**src/rtl/pic_pkg.sv**
```systemverilog
// pic_pkg: shared constants, OCW2 command codes, FSM states and level helpers for the 8259A-style controller
package pic_pkg;
  localparam int NUM_IR = 8;
  localparam int LVL_W  = 3;
  localparam logic [2:0] NS_EOI     = 3'b001;
  localparam logic [2:0] NOP        = 3'b010;
  localparam logic [2:0] SP_EOI     = 3'b011;
  localparam logic [2:0] ROT_NS_EOI = 3'b101;
  localparam logic [2:0] SET_PRI    = 3'b110;
  localparam logic [2:0] ROT_SP_EOI = 3'b111;
  localparam logic [1:0] ST_IDLE = 2'd0;
  localparam logic [1:0] ST_PEND = 2'd1;
  localparam logic [1:0] ST_ACK1 = 2'd2;
  localparam logic [1:0] ST_ACK2 = 2'd3;
  function automatic logic [LVL_W-1:0] onehot_to_lvl(input logic [NUM_IR-1:0] oh);
    logic [LVL_W-1:0] l;
    l = '0;
    for (int i = 0; i < NUM_IR; i++) l |= oh[i] ? LVL_W'(i) : '0;
    return l;
  endfunction
  function automatic logic [NUM_IR-1:0] lvl_to_onehot(input logic [LVL_W-1:0] l);
    return NUM_IR'(1) << l;
  endfunction
endpackage

```
**src/rtl/rot_priority_pick.sv**
```systemverilog
// rot_priority_pick: highest-priority set bit of vec when level rot is the lowest priority
//  vec   in  8  candidate bits
//  rot   in  3  lowest-priority level
//  valid out 1  any bit set
//  lvl   out 3  winning level
module rot_priority_pick
  import pic_pkg::*;
(
  input  logic [NUM_IR-1:0] vec,
  input  logic [LVL_W-1:0]  rot,
  output logic              valid,
  output logic [LVL_W-1:0]  lvl
);
  logic [LVL_W-1:0]  sh;
  logic [LVL_W-1:0]  pos;
  logic [NUM_IR-1:0] rv;
  // Rotate so the highest-priority level (rot+1) lands on bit 0, then take the lowest set bit.
  assign sh = rot + LVL_W'(1);
  assign rv = NUM_IR'({vec, vec} >> sh);
  always_comb begin
    pos = '0;
    for (int i = NUM_IR - 1; i >= 0; i--) pos = rv[i] ? LVL_W'(i) : pos;
  end
  assign valid = |vec;
  assign lvl   = pos + sh;
endmodule

```
**src/rtl/in_service_control.sv**
```systemverilog
// in_service_control: raises INT, runs the two-pulse INTA cycle, maintains ISR and the rotation point
//  clk, reset_n                 clock, async active-low reset
//  interrupt                    one-hot resolved request (0 = none)
//  inta_n                       synchronised CPU acknowledge, active-low
//  auto_eoi, rotate_on_aeoi     automatic EOI and rotation at the end of the second INTA
//  vector_base                  T7..T3 of the vector byte
//  eoi_valid, eoi_cmd, eoi_level OCW2 command strobe and operands
//  int_out                      INT to the CPU
//  clear_irr                    one-cycle IRR clear pulse
//  data_out, data_out_en        vector byte and its drive enable
//  in_service_register          ISR
//  highest_level_in_service     one-hot rotation point (lowest priority level)
module in_service_control
  import pic_pkg::*;
(
  input  logic              clk,
  input  logic              reset_n,
  input  logic [NUM_IR-1:0] interrupt,
  input  logic              inta_n,
  input  logic              auto_eoi,
  input  logic              rotate_on_aeoi,
  input  logic [4:0]        vector_base,
  input  logic              eoi_valid,
  input  logic [2:0]        eoi_cmd,
  input  logic [LVL_W-1:0]  eoi_level,
  output logic              int_out,
  output logic [NUM_IR-1:0] clear_irr,
  output logic [7:0]        data_out,
  output logic              data_out_en,
  output logic [NUM_IR-1:0] in_service_register,
  output logic [NUM_IR-1:0] highest_level_in_service
);
  logic [1:0]        state;
  logic              inta_q;
  logic              spur;
  logic [LVL_W-1:0]  lvl;
  logic [LVL_W-1:0]  rot;
  logic              fall;
  logic              rise;
  logic              int_any;
  logic              aeoi_done;
  logic              eoi_act;
  logic              is_ns;
  logic              is_sp;
  logic              eoi_rot;
  logic              pick_valid;
  logic [LVL_W-1:0]  pick_lvl;
  logic [NUM_IR-1:0] set_mask;
  logic [NUM_IR-1:0] aeoi_mask;
  logic [NUM_IR-1:0] eoi_mask;
  rot_priority_pick u_pick (
    .vec   (in_service_register),
    .rot   (rot),
    .valid (pick_valid),
    .lvl   (pick_lvl)
  );
  assign fall      = inta_q & ~inta_n;
  assign rise      = ~inta_q & inta_n;
  assign int_any   = |interrupt;
  assign set_mask  = (state == ST_PEND && fall && int_any) ? lvl_to_onehot(onehot_to_lvl(interrupt)) : '0;
  assign aeoi_done = state == ST_ACK2 && rise && auto_eoi && !spur;
  assign aeoi_mask = aeoi_done ? lvl_to_onehot(lvl) : '0;
  assign eoi_act   = eoi_valid && eoi_cmd != NOP;
  assign is_ns     = eoi_act && (eoi_cmd == NS_EOI || eoi_cmd == ROT_NS_EOI);
  assign is_sp     = eoi_act && (eoi_cmd == SP_EOI || eoi_cmd == ROT_SP_EOI);
  assign eoi_mask  = (is_ns && pick_valid) ? lvl_to_onehot(pick_lvl) : is_sp ? lvl_to_onehot(eoi_level) : '0;
  assign eoi_rot   = eoi_act && ((eoi_cmd == ROT_NS_EOI && pick_valid) || eoi_cmd == ROT_SP_EOI || eoi_cmd == SET_PRI);
  assign highest_level_in_service = lvl_to_onehot(rot);
  always_ff @(posedge clk or negedge reset_n) begin
    if (!reset_n) begin
      state               <= ST_IDLE;
      inta_q              <= 1'b1;
      spur                <= 1'b0;
      lvl                 <= '0;
      rot                 <= LVL_W'(NUM_IR - 1);
      int_out             <= 1'b0;
      clear_irr           <= '0;
      data_out            <= '0;
      data_out_en         <= 1'b0;
      in_service_register <= '0;
    end else begin
      inta_q              <= inta_n;
      clear_irr           <= set_mask;
      // Clears first so a same-cycle set of the same bit survives.
      in_service_register <= (in_service_register & ~eoi_mask & ~aeoi_mask) | set_mask;
      // An explicit rotating EOI overrides the auto-EOI rotation.
      rot <= eoi_rot ? ((eoi_cmd == ROT_NS_EOI) ? pick_lvl : eoi_level) : (aeoi_done && rotate_on_aeoi) ? lvl : rot;
      case (state)
        ST_IDLE: state <= int_any ? ST_PEND : ST_IDLE;
        ST_PEND:
          if (fall) begin
            lvl     <= int_any ? onehot_to_lvl(interrupt) : LVL_W'(NUM_IR - 1);
            spur    <= !int_any;
            int_out <= 1'b0;
            state   <= ST_ACK1;
          end else if (!int_any) begin
            int_out <= 1'b0;
            state   <= ST_IDLE;
          end else begin
            int_out <= 1'b1;
          end
        ST_ACK1: state <= rise ? ST_ACK2 : ST_ACK1;
        default:
          if (fall) begin
            data_out    <= {vector_base, lvl};
            data_out_en <= 1'b1;
          end else if (rise) begin
            data_out_en <= 1'b0;
            state       <= ST_IDLE;
          end
      endcase
    end
  end
endmodule

```
**config.mk**
```make
export PLATFORM = ihp-sg13g2
export DESIGN_NAME = in_service_control
export DESIGN_NICKNAME = d
export VERILOG_FILES = /design/src/rtl/pic_pkg.sv /design/src/rtl/rot_priority_pick.sv /design/src/rtl/in_service_control.sv
export SDC_FILE = /design/constraint.sdc
export NUM_CORES = 1
export LEC_CHECK = 0
export ABC_AREA = 1
export BUFFER_PORTS_ARGS = -buffer_cell sg13g2_buf_4
export CORE_ASPECT_RATIO = 0.9
export CORE_MARGIN = 20
export CORE_UTILIZATION = 39
export DETAILED_ROUTE_END_ITERATION = 8
export GPL_ROUTABILITY_DRIVEN = 0
export HOLD_SLACK_MARGIN = 0.03
export SYNTH_ARGS = -nofsm -noshare
export SYNTH_HDL_FRONTEND = slang
export SYNTH_HIERARCHICAL = 1
export SYNTH_SLANG_ARGS = --single-unit
```
**constraint.sdc**
```tcl
create_clock -name clk -period 2.6 [get_ports clk]
set_input_delay 0.52 -clock clk [delete_from_list [all_inputs] [get_ports clk]]
set_output_delay 0.52 -clock clk [all_outputs]
set_load 0.02 [all_outputs]
```
==> flow_summary.yaml <==
detailed_routing:
  dr_wl_metal3_um: 4420
  top_layer_used: "Metal5"
  drt_iter0_drc: 116
  ant_nets: 0
  drt_wl_total_um: 9560
  metal4WireLength_um: 175
  drt-pass1-iter-count: 4
  drc: 0
  avgViaCountPerCell: 5.70
  drt-metal2-wl_um: 4960
  avgRoutedWirePerCell_um: 22.2
  vias: 2449
global_routing:
  grt_max_degree: 9
  grt_pass1_vias: 2497
  track_usage_pct: 6.08
  grt_pass1_wl_um: 15100
  antenna_found_initial: 0
  grt_overflow: 0
power:
  power.density_nw_per_um2: 553
  swShare_pct: 43.0
  switching_power_mw: 1.31
  seqPwrFrac_pct: 34.9
  power.share.clock_pct: 8.5
  ir_drop_v: 0.0105
  p_int_mw: 1.73
  p_leak_nw: 372
  p_comb_share_pct: 56.6
synth:
  synth_top_area_share_pct: 39.4
  synth.distinct_cells: 29
  synth_cells: 352
  syn_nets: 377
  syn-mean-instance-area_sq_um: 12.7
  yosysTopAreaCell: "dfrbpq_1"
  ys_seq_area_share_pct: 39.4
  netlist_top_cells_count: "nand2_1, inv_1, dfrbpq_1"
  synthTopCellsByArea: "dfrbpq_1, nand2_1, nand3_1"
  synth_seq_cells: 36
  syn_area_sq_um: 4480
  synthFlopType: "dfrbpq_1"
  yosysMostFrequentCell: "nand2_1"
  synth_warnings: 4
timing:
  fin_crit_ns: 2.36
  rsz0062_at_grt: "no"
  maxSlewHeadroom_pct: 83.7
  hold_viol_final: 0
  fin_setup_tns_ns: 0
  fmax_mhz: 424
  timing.final.crit_share_pct: 90.6
  drv_fanout: 0
  skew_ns: 0.00482
  drv_slew: 0
  finalSetupViolCount: 0
  tightest_slew_ns: 0.409
floorplanning:
  io_pins: 59
  die_height_um: 142
  initial_core_util_pct: 40.6
  num_rows: 26
  die_x_um: 153
  core_region_area_sq_um: 11000
  dieArea_sq_um: 21700
  taps: 0
setup_path:
  crit_chain: "inv_1 -> xnor2_1 -> buf_1 -> o21ai_1 -> nand2_1 -> nand2_1 -> nor2_1 -> nand2_1 -> nand2_2 -> nand3_1 -> nand2_2 -> nand3_1 -> nand3_1 -> nand2_1 -> inv_1 -> nand4_1 -> nand3_1 -> nand2_1"
  cp-start-kind: "flip-flop"
  cp_data_arrival_time_ns: 2.46
  crit_family: "simple AND/OR/NAND/NOR gates"
  cp-end-kind: "flip-flop"
  worst-r2r-setup-slack_ns: 0.24
  critPathSlowestCell: "xnor2_1"
  max_stage_delay_ns: 0.26
  r2r_end: "in_service_register[1]"
  path_common_cell: "nand2_1"
  crit_buf_inv: 3
  crit_type: "flip-flop to flip-flop"
  critical_path_required_ns: 2.70
  reg2reg_depth: 18
  timing.rr.start: "rot[1]"
  crit_path_max_fanout: 7
place:
  dpl.cell_count: 417
  place_hpwl_um: 7870
  place.port_buffers: 58
clocking:
  root_buffer: "buf_4"
  tritoncts: "done"
  clock_latency_ns: 0.22
  postCtsHoldBufs: 0
  path_clk_slew_ns: 0.04
  clockBufferDepth: 2
  numCtsBuffers: 9
  cts.sinks: 36
  h-tree-depth: 3
cells_and_area:
  antennaDiodeCount: 0
  syn_to_final_growth_pct: 22.7
  n_fill_cell: 681
  fin_cells: 430
  nets: 453
  drive_above_1_share_pct: 22.8
worst_hold_path:
  hp-class: "flip-flop to flip-flop"
  holdPathEnd: "data_out[1]"
  min_path_cells: 2
  min_from: "data_out[1]"
run_status:
  outcome: "complete, no violations"
run:
  drv_cap: 0
[metrics by stage]
step / hold slack [ns] / utilization (%) / total power, mW / instance area, sq um / worst slack (ns)
2_1_floorplan: 0.278 / - / 2.30 / 4480 / 0.722
3_3_place_gp: 0.283 / 48.4 / 2.75 / 5340 / 0.346
3_5_place_dp: 0.287 / 48.4 / 2.77 / 5340 / 0.283
4_1_cts: 0.300 / 49.8 / 3.04 / 5490 / 0.255
5_1_grt: 0.320 / 49.8 / 3.26 / 5490 / 0.0154
6_report: 0.295 / 49.8 / 3.04 / 5490 / 0.244
[worst reg2reg max path: cells and delay by family, from the launching register on]
kind,cells,stage delay (ns)
AOI/OAI and AO/OA,1,0.11
xor gates and xnor gates,1,0.26
buffers and inverters,3,0.48
DFF,1,0.25
and+or+nand+nor,13,1.14
[cells by family (layout without fill, tap and decap cells)]
group	after synthesis	in the layout	synth area share (%)
AOI/OAI and AO/OA	26	26	5.59
xor gates and xnor gates	6	6	1.94
buffers and inverters	55	133	7.66
DFF	36	36	39.4
muxes	5	5	2.03
and+or+nand+nor	224	224	43.4
[power by group through the flow]
| stage | sequential [mW] | clock [mW] | combinational (mW) |
|---|---|---|---|
| final | 1.06 | 0.257 | 1.72 |
| after global routing | 1.08 | 0.286 | 1.89 |
| after CTS | 1.06 | 0.267 | 1.71 |
| after detailed placement | 1.07 | 0 | 1.70 |
| after global placement | 1.07 | 0 | 1.68 |
| after floorplan | 1.10 | 0 | 1.20 |
[flip-flops by register name, summed over array words and instances (netlist names)]
| name | flops |
|---|---|
| inta_q | 1 |
| lvl | 3 |
| data_out_en | 1 |
| rot | 3 |
| clear_irr | 8 |
| spur | 1 |
| in_service_register | 8 |
| state | 2 |
| int_out | 1 |
| data_out | 8 |
[routing by layer]
layer	up-vias	track usage [%]
Metal1	1323	-
Metal2	1086	14.9
Metal3	38	10.0
Metal4	2	0.0433
Metal5	-	0
[cell usage in the layout, fill, tap and decap left out]
cell,instances
inv_2,1
nand2b_1,10
inv_1,51
nor3_2,2
mux2_1,5
a21oi_2,2
nor2_1,17
nand4_1,17
or2_1,1
nand3_1,31
dfrbpq_1,36
buf_1,14
nand2_1,88
nor3_1,17
a22oi_1,2
nor2b_2,1
buf_4,67
nor4_1,2
and2_1,1
xnor2_1,5
and3_1,1
and2_2,1
o21ai_1,12
xor2_1,1
nor2b_1,11
a21oi_1,10
nand2_2,13
nor2_2,11
[final cells by class]
type,count,area [sq um],area share [%]
timing repair buffer,72,943,17.2
clock buffer,9,131,2.38
inverter,48,263,4.79
clock inverter,4,21.8,0.396
sequential,36,1760,32.1
multi-input combinational,261,2370,43.2
[how the worst max path moves through the flow]
stage / end / slack (ns) / start / depth (start not counted)
5_1_grt: in_service_register[2] / 0.02 / rot[1] / 18
6_report: in_service_register[1] / 0.24 / rot[1] / 18
3_5_place_dp: in_service_register[1] / 0.28 / rot[0] / 21
2_1_floorplan: in_service_register[0] / 0.72 / rot[0] / 18
4_1_cts: in_service_register[1] / 0.25 / rot[0] / 21
3_3_place_gp: in_service_register[2] / 0.35 / rot[0] / 18
[what timing repair did]
action | CTS | global route
resized for setup | 0 | 1
setup buffers | 0 | 0
setup endpoints to repair | 0 | 3
Power figures use the tool's default switching activity.
